`src/rtl/fetch_stage.sv`:
```
// Instruction-fetch stage: owns the PC, drives the ROM address and fills the IF/ID register.
// Define FETCH_DELAY_SLOT_EN to build the MIPS-style branch-delay-slot variant.
module fetch_stage #(
    parameter logic [31:0] RESET_PC  = 32'h0000_0000,
    parameter logic [31:0] HALT_WORD = 32'h0000_000C
) (
    input  logic        clock,
    input  logic        reset,
    output logic [31:0] imem_addr,
    input  logic [31:0] imem_data,
    input  logic        stall,
    input  logic        flush,
    input  logic        redirect_valid,
    input  logic [31:0] redirect_pc,
    output logic        id_valid,
    output logic [31:0] id_inst,
    output logic [31:0] id_pc,
    output logic [31:0] id_pc_plus4,
    output logic        halted,
    output logic        fault
);

    typedef enum logic [1:0] {
        ST_RUN   = 2'd0,
        ST_HALT  = 2'd1,
        ST_FAULT = 2'd2
    } state_t;

    state_t      state_r, state_s;
    logic [31:0] pc_r, pc_s;
    logic        id_valid_r, id_valid_s;
    logic [31:0] id_inst_r, id_inst_s;
    logic [31:0] id_pc_r, id_pc_s;
    logic [31:0] id_pc_plus4_r, id_pc_plus4_s;
    logic        halted_r, halted_s;
    logic        fault_r, fault_s;
    logic [31:0] pc_plus4_s;
    logic        redir_ok_s, redir_bad_s, capture_s, squash_s;
`ifdef FETCH_DELAY_SLOT_EN
    logic        pend_valid_r, pend_valid_s;
    logic [31:0] pend_pc_r, pend_pc_s;
`endif

    // Next-state, PC and IF/ID selection.
    always_comb begin
        state_s       = state_r;
        pc_s          = pc_r;
        id_valid_s    = id_valid_r;
        id_inst_s     = id_inst_r;
        id_pc_s       = id_pc_r;
        id_pc_plus4_s = id_pc_plus4_r;
        halted_s      = halted_r;
        fault_s       = fault_r;
        capture_s     = 1'b0;
        squash_s      = 1'b0;
        pc_plus4_s    = pc_r + 32'd4;
        redir_ok_s    = redirect_valid && (redirect_pc[1:0] == 2'b00);
        redir_bad_s   = redirect_valid && (redirect_pc[1:0] != 2'b00);
`ifdef FETCH_DELAY_SLOT_EN
        pend_valid_s  = pend_valid_r;
        pend_pc_s     = pend_pc_r;
`endif
        case (state_r)
            ST_RUN: begin
                if (redir_bad_s) begin
                    state_s    = ST_FAULT;
                    fault_s    = 1'b1;
                    id_valid_s = 1'b0;
                end else begin
`ifdef FETCH_DELAY_SLOT_EN
                    // A stalled redirect parks its target until the slot is captured.
                    if (stall) begin
                        if (redir_ok_s) begin
                            pend_valid_s = 1'b1;
                            pend_pc_s    = redirect_pc;
                        end else begin
                            pend_valid_s = pend_valid_r;
                        end
                    end else begin
                        capture_s    = 1'b1;
                        pend_valid_s = 1'b0;
                        if (redir_ok_s) begin
                            pc_s = redirect_pc;
                        end else if (pend_valid_r) begin
                            pc_s = pend_pc_r;
                        end else begin
                            pc_s = pc_plus4_s;
                        end
                    end
`else
                    if (redir_ok_s) begin
                        pc_s     = redirect_pc;
                        squash_s = !stall;
                    end else if (!stall) begin
                        pc_s      = pc_plus4_s;
                        capture_s = 1'b1;
                    end else begin
                        pc_s = pc_r;
                    end
`endif
                    if (flush || squash_s) begin
                        id_valid_s = 1'b0;
                        id_inst_s  = 32'd0;
                    end else if (capture_s) begin
                        id_valid_s    = 1'b1;
                        id_inst_s     = imem_data;
                        id_pc_s       = pc_r;
                        id_pc_plus4_s = pc_plus4_s;
                    end else begin
                        id_valid_s = id_valid_r;
                    end
                    if (capture_s && !flush && (imem_data == HALT_WORD)) begin
                        state_s  = ST_HALT;
                        halted_s = 1'b1;
                        pc_s     = pc_r;
                    end else begin
                        state_s = ST_RUN;
                    end
                end
            end
            ST_HALT: begin
                id_valid_s = 1'b0;
                if (flush) begin
                    id_inst_s = 32'd0;
                end else begin
                    id_inst_s = id_inst_r;
                end
            end
            ST_FAULT: begin
                id_valid_s = 1'b0;
            end
            default: begin
                state_s    = ST_FAULT;
                fault_s    = 1'b1;
                id_valid_s = 1'b0;
            end
        endcase
    end

    // State, PC and IF/ID registers.
    always_ff @(posedge clock or negedge reset) begin
        if (!reset) begin
            state_r       <= ST_RUN;
            pc_r          <= RESET_PC;
            id_valid_r    <= 1'b0;
            id_inst_r     <= 32'd0;
            id_pc_r       <= 32'd0;
            id_pc_plus4_r <= 32'd0;
            halted_r      <= 1'b0;
            fault_r       <= 1'b0;
`ifdef FETCH_DELAY_SLOT_EN
            pend_valid_r  <= 1'b0;
            pend_pc_r     <= 32'd0;
`endif
        end else begin
            state_r       <= state_s;
            pc_r          <= pc_s;
            id_valid_r    <= id_valid_s;
            id_inst_r     <= id_inst_s;
            id_pc_r       <= id_pc_s;
            id_pc_plus4_r <= id_pc_plus4_s;
            halted_r      <= halted_s;
            fault_r       <= fault_s;
`ifdef FETCH_DELAY_SLOT_EN
            pend_valid_r  <= pend_valid_s;
            pend_pc_r     <= pend_pc_s;
`endif
        end
    end

    assign imem_addr   = pc_r;
    assign id_valid    = id_valid_r;
    assign id_inst     = id_inst_r;
    assign id_pc       = id_pc_r;
    assign id_pc_plus4 = id_pc_plus4_r;
    assign halted      = halted_r;
    assign fault       = fault_r;

endmodule

```
`config.mk`:
```
export PLATFORM = asap7
export DESIGN_NAME = fetch_stage
export DESIGN_NICKNAME = d
export VERILOG_FILES = /design/src/rtl/fetch_stage.sv
export SDC_FILE = /design/constraint.sdc
export NUM_CORES = 1
export LEC_CHECK = 0
export BUFFER_PORTS_ARGS = -buffer_cell BUFx4_ASAP7_75t_R
export CORE_UTILIZATION = 44
export CORNER = WC
export DETAILED_ROUTE_END_ITERATION = 8
export PLACE_DENSITY = 0.69
export SLEW_MARGIN = 20
export SYNTH_ARGS = -nofsm -noshare
export SYNTH_HDL_FRONTEND = slang
export SYNTH_SLANG_ARGS = --single-unit
```
`constraint.sdc`:
```
# times in ps, capacitances in fF
create_clock -name clock -period 450 [get_ports clock]
set_input_delay 90 -clock clock [delete_from_list [all_inputs] [get_ports clock]]
set_output_delay 90 -clock clock [all_outputs]
set_load 2 [all_outputs]
```
* Word-level counts from Yosys, hierarchy flattened
Index checks and enable logic that the tools add are counted.
** Operators by class
- Reduce and logical (&&, ||, !) cells :: 17
- Multiplexer cells :: 23
- Add/subtract/negate cells :: 1
- Bitwise operators :: 4
- Equal/unequal tests :: 9
** Operators by type and width (number)
- 2-to-1 mux 32 bit :: 6
- case mux 32 bit (2 select lines) :: 1
- adder 32 x 3 -> 32 bit, second input constant :: 1
- == test 32 x 4 -> 1 bit, second input constant :: 1
- 2-to-1 mux 1 bit :: 13
- AND reduction 4 bit :: 3
- != test 2 bit, second input constant :: 3
- logical AND 1 bit :: 4
- zero test 2 bit :: 2
- != test 4 bit, second input constant :: 1
- NOT 1 bit :: 4
- case mux 2 bit (2 select lines) :: 1
- nonzero test 2 bit :: 2
- != test 3 bit, second input constant :: 1
- AND reduction 3 bit :: 1
- == test 2 x 1 -> 1 bit, second input constant :: 1
- == test 2 bit, second input constant :: 1
- zero test 1 bit :: 2
- 2-to-1 mux 2 bit :: 1
- != test 2 x 1 -> 1 bit, second input constant :: 1
- case mux 1 bit (2 select lines) :: 1
- AND reduction 2 bit :: 1
- OR reduction 2 bit :: 1
- logical OR 1 bit :: 1
** Word-level totals
- Flip-flop bits (word level) :: 133
- Output and inout port bits :: 131

* Logic depth before layout (Yosys ltp)
Gate-level depths: netlist (run 1).
- Depth after elaboration :: 10
- Depth in mapped cells :: 7
- Gate-level depth less buffers :: 5

* Least setup slack after synthesis (run 1)
No wires, ideal clock.
- Kind :: register to register
- Start :: reg pc_r[13], in the netlist imem_addr[13]
- End :: reg pc_r[27], in the netlist imem_addr[27]
- Setup time :: 41.1 ps
- Cell stages (with the launch flop) :: 8
- Data arrival time :: 445.2 ps
- Path slack :: -36.2 ps
- Path buffers :: 2
- Clock period less this slack :: 486.2 ps
- Cells stage by stage :: DFFASRHQNx1 BUFx2 OR4x1 OR5x1 BUFx2 OR4x1 AO21x1 AOI22x1
** On the way
- Cells in the longest elaborated chain, start to end :: 3
** RTL lines
- from (decl) :: RTL line 30 : logic [31:0] pc_r, pc_s;
- from (signal assigned) :: RTL line 157 : pc_r <= pc_s;
- adder 32 x 3 -> 32 bit :: RTL line 56 : pc_plus4_s = pc_r + 32'd4;
- 2-to-1 mux 32 bit :: RTL line 94 : end else if (!stall) begin
- 2-to-1 mux 32 bit :: RTL line 91 : if (redir_ok_s) begin
Every way passes these cells. The select of a mux whose other input is x is not followed.
A chain may end at the register's enable or synchronous reset.

* Worst setup path in the final report (run 1)
- Start :: reg pc_r[2], in the netlist imem_addr[2]
- End :: reg id_pc_plus4_r[21], in the netlist id_pc_plus4[21]
** On the way
- Cells in the longest elaborated chain, start to end :: 1
** RTL lines
- adder 32 x 3 -> 32 bit :: RTL line 56
- to (signal assigned) :: RTL line 161 : id_pc_plus4_r <= id_pc_plus4_s;
- to (decl) :: RTL line 34 : logic [31:0] id_pc_plus4_r, id_pc_plus4_s;
Every way passes these cells.

==> impl_metrics.env, run 1 <==
export IMPL_status="finished, violations left"
export IMPL_violations="negative setup slack"
export IMPL_setup_tns_ps=-692
export IMPL_cp_end_kind="flop"
export IMPL_clock_latency_ps=124
export IMPL_drt_total_wl_mm=2.67
export IMPL_place_ws_ps=-49.6
export IMPL_period_needed_ps=491
export IMPL_vias=8616
export IMPL_hp_class="in2async"
export IMPL_detail_route_antenna_nets=0
export IMPL_initial_core_util=0.448
export IMPL_drc=0
export IMPL_clk_pin_slew_ps=22
export IMPL_hold_violations=0
export IMPL_syn2layout_area_growth_pct=40.4
export IMPL_tightest_slew_ps=220
export IMPL_p_leak_nw=1730
export IMPL_yosysUniqueCellTypes=35
export IMPL_place_inst=1246
export IMPL_num_rows=56
export IMPL_ys_top_cells_by_area="DFFASRHQNx1 (47%), OA21x2 (9.2%), AO21x1 (6.7%), INVx1 (6.0%), BUFx2 (3.8%)"
export IMPL_fin_cells=1297
export IMPL_ios=200
export IMPL_p_total_w=0.000870
export IMPL_viasPerCell=6.64
export IMPL_fill_cells=1274
export IMPL_cts_num_sinks=127
export IMPL_cts_buffers=17
export IMPL_cts_buffer_depth=2
export IMPL_p_per_area_mw_per_mm2=6010
export IMPL_place_gp_congestion=0.590
export IMPL_regToRegSetupSlack_ps=-41
export IMPL_htreeDepth=4
export IMPL_synth_common_cells="INVx1 (141), DFFASRHQNx1 (127), OA21x2 (93)"
export IMPL_crit_arrival_ps=581
export IMPL_synth_top_area_share=0.467
export IMPL_grt_overflow_total=0
export IMPL_root_buffer="BUFx4"
export IMPL_die_area_sq_um=299
export IMPL_utilization=0.628
export IMPL_drive_gt1_frac=0.469
export IMPL_grt_pass1_vias=8118
export IMPL_netlist_area_sq_um=103
export IMPL_ff_latch_area_sq_um=48.1
export IMPL_critPathKind="reg2reg"
export IMPL_drt_iter0_drc=190
export IMPL_synth_top_cell_by_area="DFFASRHQNx1"
export IMPL_setup_violations=35
export IMPL_cp_max_fo=4
export IMPL_rsz0062_at_grt="yes"
export IMPL_setup_slack_ps=-41.1
export IMPL_finClkSkew_ps=8.40
export IMPL_syn_area_per_cell_sq_um=0.136
export IMPL_synth_seq_cells=127
export IMPL_cap_viol_max_count=0
export IMPL_multi_input_area_sq_um=44.7
export IMPL_wl_per_cell_microns=2.06
export IMPL_critPathRequiredTime_ps=540
export IMPL_grt_max_degree=57
export IMPL_grt_usage=0.109
export IMPL_timing_final_crit_share=1.09
export IMPL_yosys_warnings=1
export IMPL_cts_tree="done"
export IMPL_startpoint_type="flop"
export IMPL_die_w_microns=17.3
export IMPL_peakVddDrop_uv=2460
export IMPL_max_slew_margin=0.313
export IMPL_core_area_sq_um=230
export IMPL_fmax_mhz=2040
export IMPL_first_pass_iters=4
export IMPL_antenna_cells=0
export IMPL_die_height_microns=17.3
export IMPL_grt_pass1_wl_mm=4.19
export IMPL_async_flop_share=1.00
export IMPL_yosysMostFrequentCell="INVx1"
export IMPL_fin_nets=1241
export IMPL_synth_seq_area_share=0.467
export IMPL_syn_inst=757
export IMPL_dpl_hpwl_mm=2.07
export IMPL_ys_flop_type="DFFASRHQNx1"
export IMPL_drv_slew=0
export IMPL_portBuffers=193
[where the power goes]
group	switching, W	leakage [nW]	internal [W]
clock network	0.000108	101	0.000167
logic	0.000135	1330	0.000162
registers	0.0000189	299	0.000278
[cell type report]
class                           count  share of cell area
Tap cell                          112              0.0226
Timing Repair Buffer              322               0.216
Sequential cell                   127               0.333
Tie cell                          133              0.0402
Multi-Input combinational cell    430               0.309
Clock buffer                       25              0.0315
Clock inverter                      7             0.00403
Inverter                          141              0.0442
[sequential cells by signal, summed over array words and instances, names as in the netlist]
name and count:
id_inst 32, id_valid 1, state_r 2, id_pc_plus4 30, fault 1, halted 1, imem_addr 30, id_pc 30
[repair_timing]
item | 4_1_cts | 5_1_grt
setup endpoints to repair | 44 | 53
endpoints found under the hold margin | 26 | 0
setup buffers | 5 | 13
hold buffers | 1 | 0
pin swaps | 15 | 20
resized for setup | 16 | 21
gates cloned | 0 | 0
[placed cells by master (no fill, tap or decap), types with 3 or more instances in the layout]
cell type,count
AND2x2,20
AND3x1,22
AND5x1,3
AO21x1,79
AO221x1,3
AO22x1,5
AO32x1,5
AOI211x1,7
AOI21x1,10
AOI22x1,7
BUFx10,19
BUFx2,77
BUFx3,32
BUFx4,193
BUFx6f,22
DFFASRHQNx1,127
INVx1,126
INVx2,15
INVx3,3
INVx4,3
NAND2x1,13
NOR2x1,13
NOR3x1,3
OA211x2,9
OA21x2,93
OA22x2,4
OAI21x1,10
OAI22x1,6
OR2x2,43
OR3x1,21
OR4x1,25
OR5x1,8
TIEHIx1,127
TIELOx1,6
XNOR2x2,10
[logic make-up (layout without fill, tap and decap cells)]
| kind of cell | Yosys count | count (layout) | share of synthesized area |
|---|---|---|---|
| AOI/OAI and AO/OA | 244 | 244 | 0.256 |
| xor gates and xnor gates | 10 | 10 | 0.0156 |
| buffers and inverters | 198 | 495 | 0.101 |
| DFF | 127 | 127 | 0.467 |
| other | 2 | 133 | 0.000849 |
| and+or+nand+nor | 176 | 176 | 0.160 |
[through the flow]
step                      hold slack, ps  area (sq um)
after floorplan                     61.8           109
after global placement              83.2           137
after detailed placement            83.2           137
after CTS                           4.15           143
after global routing                1.56           145
final                               4.69           145
[critical path: stages (launching register included)]
cell         delay, ps
DFFASRHQNx1         97
OR5x1               94
OR4x1               84
BUFx3               40
OR3x1               62
XNOR2x2             50
AO21x1              27
[worst paths after layout]
path | start | to | cells past startpoint
worst max-delay path | imem_addr[2]$_DFFE_PN0P_ | id_pc_plus4[21]$_DFFE_PN0P_ | 6
worst min-delay path | reset | id_pc[25]$_DFFE_PN0P_ | 2
worst max register to register | imem_addr[2]$_DFFE_PN0P_ | id_pc_plus4[21]$_DFFE_PN0P_ | 6
worst min register to register | id_pc_plus4[17]$_DFFE_PN0P_ | id_pc_plus4[17]$_DFFE_PN0P_ | 1
max in group asynchronous | reset | state_r[0]$_DFFE_PN0N_ | 3
min in group clock | redirect_pc[4] | imem_addr[4]$_DFFE_PN0P_ | 3
[metal layers]
metal / GRT usage / share of wire / routed length [microns]
M6: 0 / 0 / 0
M3: 0.206 / 0.46 / 1240
M4: 0.0397 / 0.12 / 319
M5: 0.0327 / 0.041 / 109
M2: 0.261 / 0.38 / 1000
M7: 0 / 0 / 0
Note: power is estimated with default switching activity, not from simulation.
==> run 2, diff against run 1 <==
--- a/config.mk
+++ b/config.mk
@@ -6,6 +6,7 @@
 export NUM_CORES = 1
 export LEC_CHECK = 0
 export BUFFER_PORTS_ARGS = -buffer_cell BUFx4_ASAP7_75t_R
+export CORE_MARGIN = 1.2
 export CORE_UTILIZATION = 44
 export CORNER = WC
 export DETAILED_ROUTE_END_ITERATION = 8
==> run 2 against run 1 <==
Effect of this change: the run still ends with negative setup slack unresolved; non-clock buffer count grew 6; register-to-register slack gained 2 ps; setup slack gained 2.4 ps; hold slack gained 4.5 ps; cell count grew 0.46%; die area grew 4.7%; sequential power is essentially flat.
==> impl_metrics.env, run 2 (synthesized netlist as in run 1, its figures left out) <==
export IMPL_dpl_hpwl_mm=2.10
export IMPL_p_total_w=0.000879
export IMPL_drt_total_wl_mm=2.73
export IMPL_viasPerCell=6.73
export IMPL_initial_core_util=0.448
export IMPL_cts_buffer_depth=2
export IMPL_detail_route_antenna_nets=0
export IMPL_max_slew_margin=0.465
export IMPL_hold_violations=0
export IMPL_violations="negative setup slack"
export IMPL_period_needed_ps=489
export IMPL_vias=8763
export IMPL_peakVddDrop_uv=2410
export IMPL_grt_pass1_vias=8068
export IMPL_setup_tns_ps=-460
export IMPL_grt_usage=0.104
export IMPL_setup_violations=29
export IMPL_timing_final_crit_share=1.09
export IMPL_finClkSkew_ps=7.84
export IMPL_drc=0
export IMPL_grt_pass1_wl_mm=4.24
export IMPL_slowest_delay_ps=101
export IMPL_die_area_sq_um=313
export IMPL_cap_viol_max_count=0
export IMPL_rsz0062_at_grt="yes"
export IMPL_clock_latency_ps=123
export IMPL_cp_max_fo=8
export IMPL_mostFrequentLayoutCells="BUFx4 (193), INVx1 (128), DFFASRHQNx1 (127), TIEHIx1 (127), OA21x2 (93)"
export IMPL_status="finished, violations left"
export IMPL_cts_tree="done"
export IMPL_place_ws_ps=-47.8
export IMPL_cts_buffers=17
export IMPL_core_area_sq_um=230
export IMPL_fin_nets=1247
export IMPL_place_gp_congestion=0.594
export IMPL_p_per_area_mw_per_mm2=6030
export IMPL_final_common_cell="BUFx4"
export IMPL_p_leak_nw=1760
export IMPL_path_cells="OR5x1 -> OR4x2 -> OR4x1 -> BUFx3 -> AND3x1 -> AO21x1"
export IMPL_setup_slack_ps=-38.6
export IMPL_hp_class="in2reg"
export IMPL_grt_max_degree=46
export IMPL_critPathRequiredTime_ps=562
export IMPL_placed_area_sq_um=138
export IMPL_root_buffer="BUFx4"
export IMPL_crit_arrival_ps=601
export IMPL_htreeDepth=4
export IMPL_die_height_microns=17.7
export IMPL_slowest_stage="OR5x1"
export IMPL_cts_num_sinks=127
export IMPL_startpoint_type="flop"
export IMPL_die_w_microns=17.7
export IMPL_syn2layout_area_growth_pct=41.4
export IMPL_wl_per_cell_microns=2.09
export IMPL_fill_cells=1258
export IMPL_largest_reg_flops=32
export IMPL_critPathKind="reg2reg"
export IMPL_clk_pin_slew_ps=22
export IMPL_antenna_cells=0
export IMPL_num_rows=56
export IMPL_drt_iter0_drc=131
export IMPL_drv_slew=0
export IMPL_portBuffers=193
export IMPL_tightest_slew_ps=171
export IMPL_cp_end_kind="flop"
export IMPL_ios=200
export IMPL_design_area_sq_um=146
export IMPL_fmax_mhz=2050
export IMPL_grt_overflow_total=0
export IMPL_drive_gt1_frac=0.473
export IMPL_first_pass_iters=4
## run 2: cell count changes in the layout (fill, tap and decap cells not counted), moves of 2 or more
| cell | delta |
|---|---|
| BUFx2 | +4 |
| BUFx3 | -2 |
| BUFx6f | +2 |
| INVx1 | +2 |
| INVx2 | -2 |
## run 2: path summary, 6_finish.rpt
kind,startpoint,to,slack (ps),cells past startpoint
worst max register to register,imem_addr[6]$_DFFE_PN0P_,id_pc_plus4[28]$_DFFE_PN0P_,-39,6
worst min register to register,id_pc_plus4[17]$_DFFE_PN0P_,id_pc_plus4[17]$_DFFE_PN0P_,83,1
max in group asynchronous,reset,id_pc_plus4[21]$_DFFE_PN0P_,278,4
min in group asynchronous,reset,id_inst[31]$_DFFE_PN0P_,19,3
worst min-delay path,redirect_pc[13],imem_addr[13]$_DFFE_PN0P_,9,3
worst max-delay path,imem_addr[6]$_DFFE_PN0P_,id_pc_plus4[28]$_DFFE_PN0P_,-39,6
## run 2: cell type report
class                           count  area, sq um  area share
Inverter                          141         6.36      0.0436
Timing Repair Buffer              328         32.0       0.219
Multi-Input combinational cell    430         44.8       0.308
Clock inverter                      6        0.510     0.00350
Tie cell                          133         5.82      0.0399
Clock buffer                       26         4.86      0.0333
Tap cell                          112         3.27      0.0224
Sequential cell                   127         48.1       0.330
## run 2: power by group
group | leakage [nW] | internal [W] | total, W | switching (W)
registers | 299 | 0.000278 | 0.000298 | 0.0000191
logic | 1350 | 0.000161 | 0.000297 | 0.000134
clock network | 106 | 0.000177 | 0.000285 | 0.000108
total | 1760 | 0.000616 | 0.000879 | 0.000262
## run 2: stage by stage
step	instances	util	hold slack, ps
after detailed placement	1252	0.598	83.8
after global routing	1303	0.633	5.22
after CTS	1295	0.628	5.64
after floorplan	888	-	61.8
after global placement	1252	0.598	82.9
final	1303	0.633	9.18
## run 2: routing by layer
metal,wire length (microns),track usage,part of all wire,vias up
M1,-,-,-,3231
M3,1270,0.198,0.47,636
M2,1020,0.246,0.37,4764
M5,110,0.0323,0.040,2
M6,0,0,0,0
M7,0,0,0,-
M4,329,0.0377,0.12,130
## run 2: repair_timing
item	4_1_cts	5_1_grt
pin swaps	20	21
setup endpoints to repair	35	50
endpoints found under the hold margin	28	0
setup buffers	8	9
resized for setup	20	27
hold buffers	3	0
## run 2: critical path, delay by kind of cell, from the launching register on
kind	cells	cell delay, ps
DFF	1	96
AOI/OAI and AO/OA	1	34
buffers and inverters	1	37
and+or+nand+nor	4	308
==> run 3, diff against run 2 <==
==> constraint.sdc (replaced) <==
# times in ps, capacitances in fF
create_clock -name clock -period 410 [get_ports clock]
set_input_delay 82 -clock clock [delete_from_list [all_inputs] [get_ports clock]]
set_output_delay 82 -clock clock [all_outputs]
set_load 2 [all_outputs]
==> run 3 against run 2 <==
Effect of this change: the run ends with negative hold slack, negative setup slack unresolved; non-clock buffer count grew 58; total power grew 12%; design area grew 4.4%; routed wire length grew 2.9%; clock skew grew 0.12 ps; setup slack lost 33 ps; clock power grew 7.4%; critical path type unchanged; critical endpoint is now imem_addr[29]$_DFFE_PN0P_; largest cell class unchanged.
==> impl_metrics.env, run 3 (synthesized netlist as in run 1, its figures left out) <==
export IMPL_initial_core_util=0.448
export IMPL_cts_buffers=17
export IMPL_cap_viol_max_count=0
export IMPL_dpl_hpwl_mm=2.12
export IMPL_rsz0062_at_grt="yes"
export IMPL_place_inst=1270
export IMPL_drt_total_wl_mm=2.81
export IMPL_detail_route_antenna_nets=0
export IMPL_peakVddDrop_uv=2290
export IMPL_hp_class="in2async"
export IMPL_portBuffers=193
export IMPL_clk_pin_slew_ps=22
export IMPL_whs_ps=-0.288
export IMPL_slowest_delay_ps=100
export IMPL_slowest_stage="OR5x1"
export IMPL_cts_num_sinks=127
export IMPL_largest_reg_flops=32
export IMPL_syn2layout_area_growth_pct=47.6
export IMPL_num_rows=56
export IMPL_ff2ff_path_depth=5
export IMPL_drt_iter0_drc=189
export IMPL_finClkSkew_ps=7.96
export IMPL_die_area_sq_um=313
export IMPL_crit_arrival_ps=569
export IMPL_period_needed_ps=482
export IMPL_drive_gt1_frac=0.509
export IMPL_max_slew_margin=0.357
export IMPL_die_height_microns=17.7
export IMPL_path_cells="OR5x1 -> OR4x2 -> OR4x1 -> AO22x1 -> AOI221x1"
export IMPL_viasPerCell=6.54
export IMPL_core_area_sq_um=230
export IMPL_cts_buffer_depth=2
export IMPL_place_ws_ps=-73.3
export IMPL_grt_max_degree=67
export IMPL_place_gp_congestion=0.577
export IMPL_p_leak_nw=1920
export IMPL_startpoint_type="flop"
export IMPL_worstSetupPathDepth=5
export IMPL_final_common_cell="BUFx4"
export IMPL_htreeDepth=4
export IMPL_cts_tree="done"
export IMPL_first_pass_iters=4
export IMPL_p_per_area_mw_per_mm2=6500
export IMPL_grt_usage=0.108
export IMPL_hold_violations=1
export IMPL_crit_family="simple AND/OR/NAND/NOR gates"
export IMPL_clock_latency_ps=123
export IMPL_fin_nets=1305
export IMPL_mostFrequentLayoutCells="BUFx4 (181), DFFASRHQNx1 (127), TIEHIx1 (127)"
export IMPL_drv_slew=0
export IMPL_drc=0
export IMPL_vias=8894
export IMPL_fin_cells=1360
export IMPL_antenna_cells=0
export IMPL_cp_max_fo=8
export IMPL_ios=200
export IMPL_die_w_microns=17.7
export IMPL_grt_pass1_vias=8294
export IMPL_tightest_slew_ps=206
export IMPL_fmax_mhz=2080
export IMPL_status="finished, violations left"
export IMPL_violations="negative hold slack, negative setup slack"
export IMPL_critPathKind="reg2reg"
export IMPL_timing_final_crit_share=1.18
export IMPL_setup_slack_ps=-71.8
export IMPL_grt_overflow_total=0
export IMPL_critPathRequiredTime_ps=497
export IMPL_grt_pass1_wl_mm=4.35
export IMPL_setup_tns_ps=-2296
export IMPL_setup_violations=51
export IMPL_critical_path_buf_inv_count=0
export IMPL_cp_end_kind="flop"
export IMPL_wl_per_cell_microns=2.06
export IMPL_root_buffer="BUFx4"
==> run 3: power breakdown <==
group | switching (W) | internal (W) | total [W]
combinational | 0.000158 | 0.000198 | 0.000357
clock | 0.000119 | 0.000187 | 0.000306
sequential | 0.0000205 | 0.000305 | 0.000326
total | 0.000297 | 0.000690 | 0.000988
==> run 3: per-layer routing <==
layer / part of all wire / GRT usage / up-vias / wire length (microns)
M7: 0 / 0 / - / 0
M6: 0 / 0 / 0 / 0
M5: 0.050 / 0.0379 / 0 / 140
M4: 0.11 / 0.0346 / 151 / 306
M3: 0.47 / 0.213 / 622 / 1320
M2: 0.37 / 0.243 / 4775 / 1040
M1: - / - / 3346 / -
==> run 3: stage by stage <==
step	power (W)	instance area, sq um	util
after global routing	0.00102	152	0.661
after detailed placement	0.000655	140	0.606
after floorplan	0.000504	109	-
final	0.000988	152	0.661
after global placement	0.000653	140	0.606
after CTS	0.000982	150	0.650
==> run 3: area by class of cell <==
type | count | area (sq um)
fillers | 1252 | 78.1
flip-flops and latches | 127 | 48.1
multi-input cells | 430 | 44.9
repair buffers | 386 | 37.8
inverters | 141 | 7.00
tie cells | 133 | 5.82
clock buffers | 24 | 4.61
well taps | 112 | 3.27
clock inverters | 7 | 0.569
==> run 3: repair_timing <==
item                                   4_1_cts  5_1_grt
gates resized for setup                     96       53
endpoints found under the hold margin       66        0
hold buffers                                 5        0
setup buffers                               37       24
setup endpoints to repair                   76       73
pin swaps                                   26       29
==> run 3: path summary, 6_finish.rpt <==
check	start	slack (ps)	to
max reg2reg	imem_addr[5]$_DFFE_PN0P_	-72	imem_addr[29]$_DFFE_PN0P_
max in group asynchronous	reset	239	id_pc[16]$_DFFE_PN0P_
min in group clock	redirect_pc[15]	5	imem_addr[15]$_DFFE_PN0P_
min reg2reg	id_pc_plus4[17]$_DFFE_PN0P_	85	id_pc_plus4[17]$_DFFE_PN0P_
min	reset	-0.3	id_pc[26]$_DFFE_PN0P_
max	imem_addr[5]$_DFFE_PN0P_	-72	imem_addr[29]$_DFFE_PN0P_
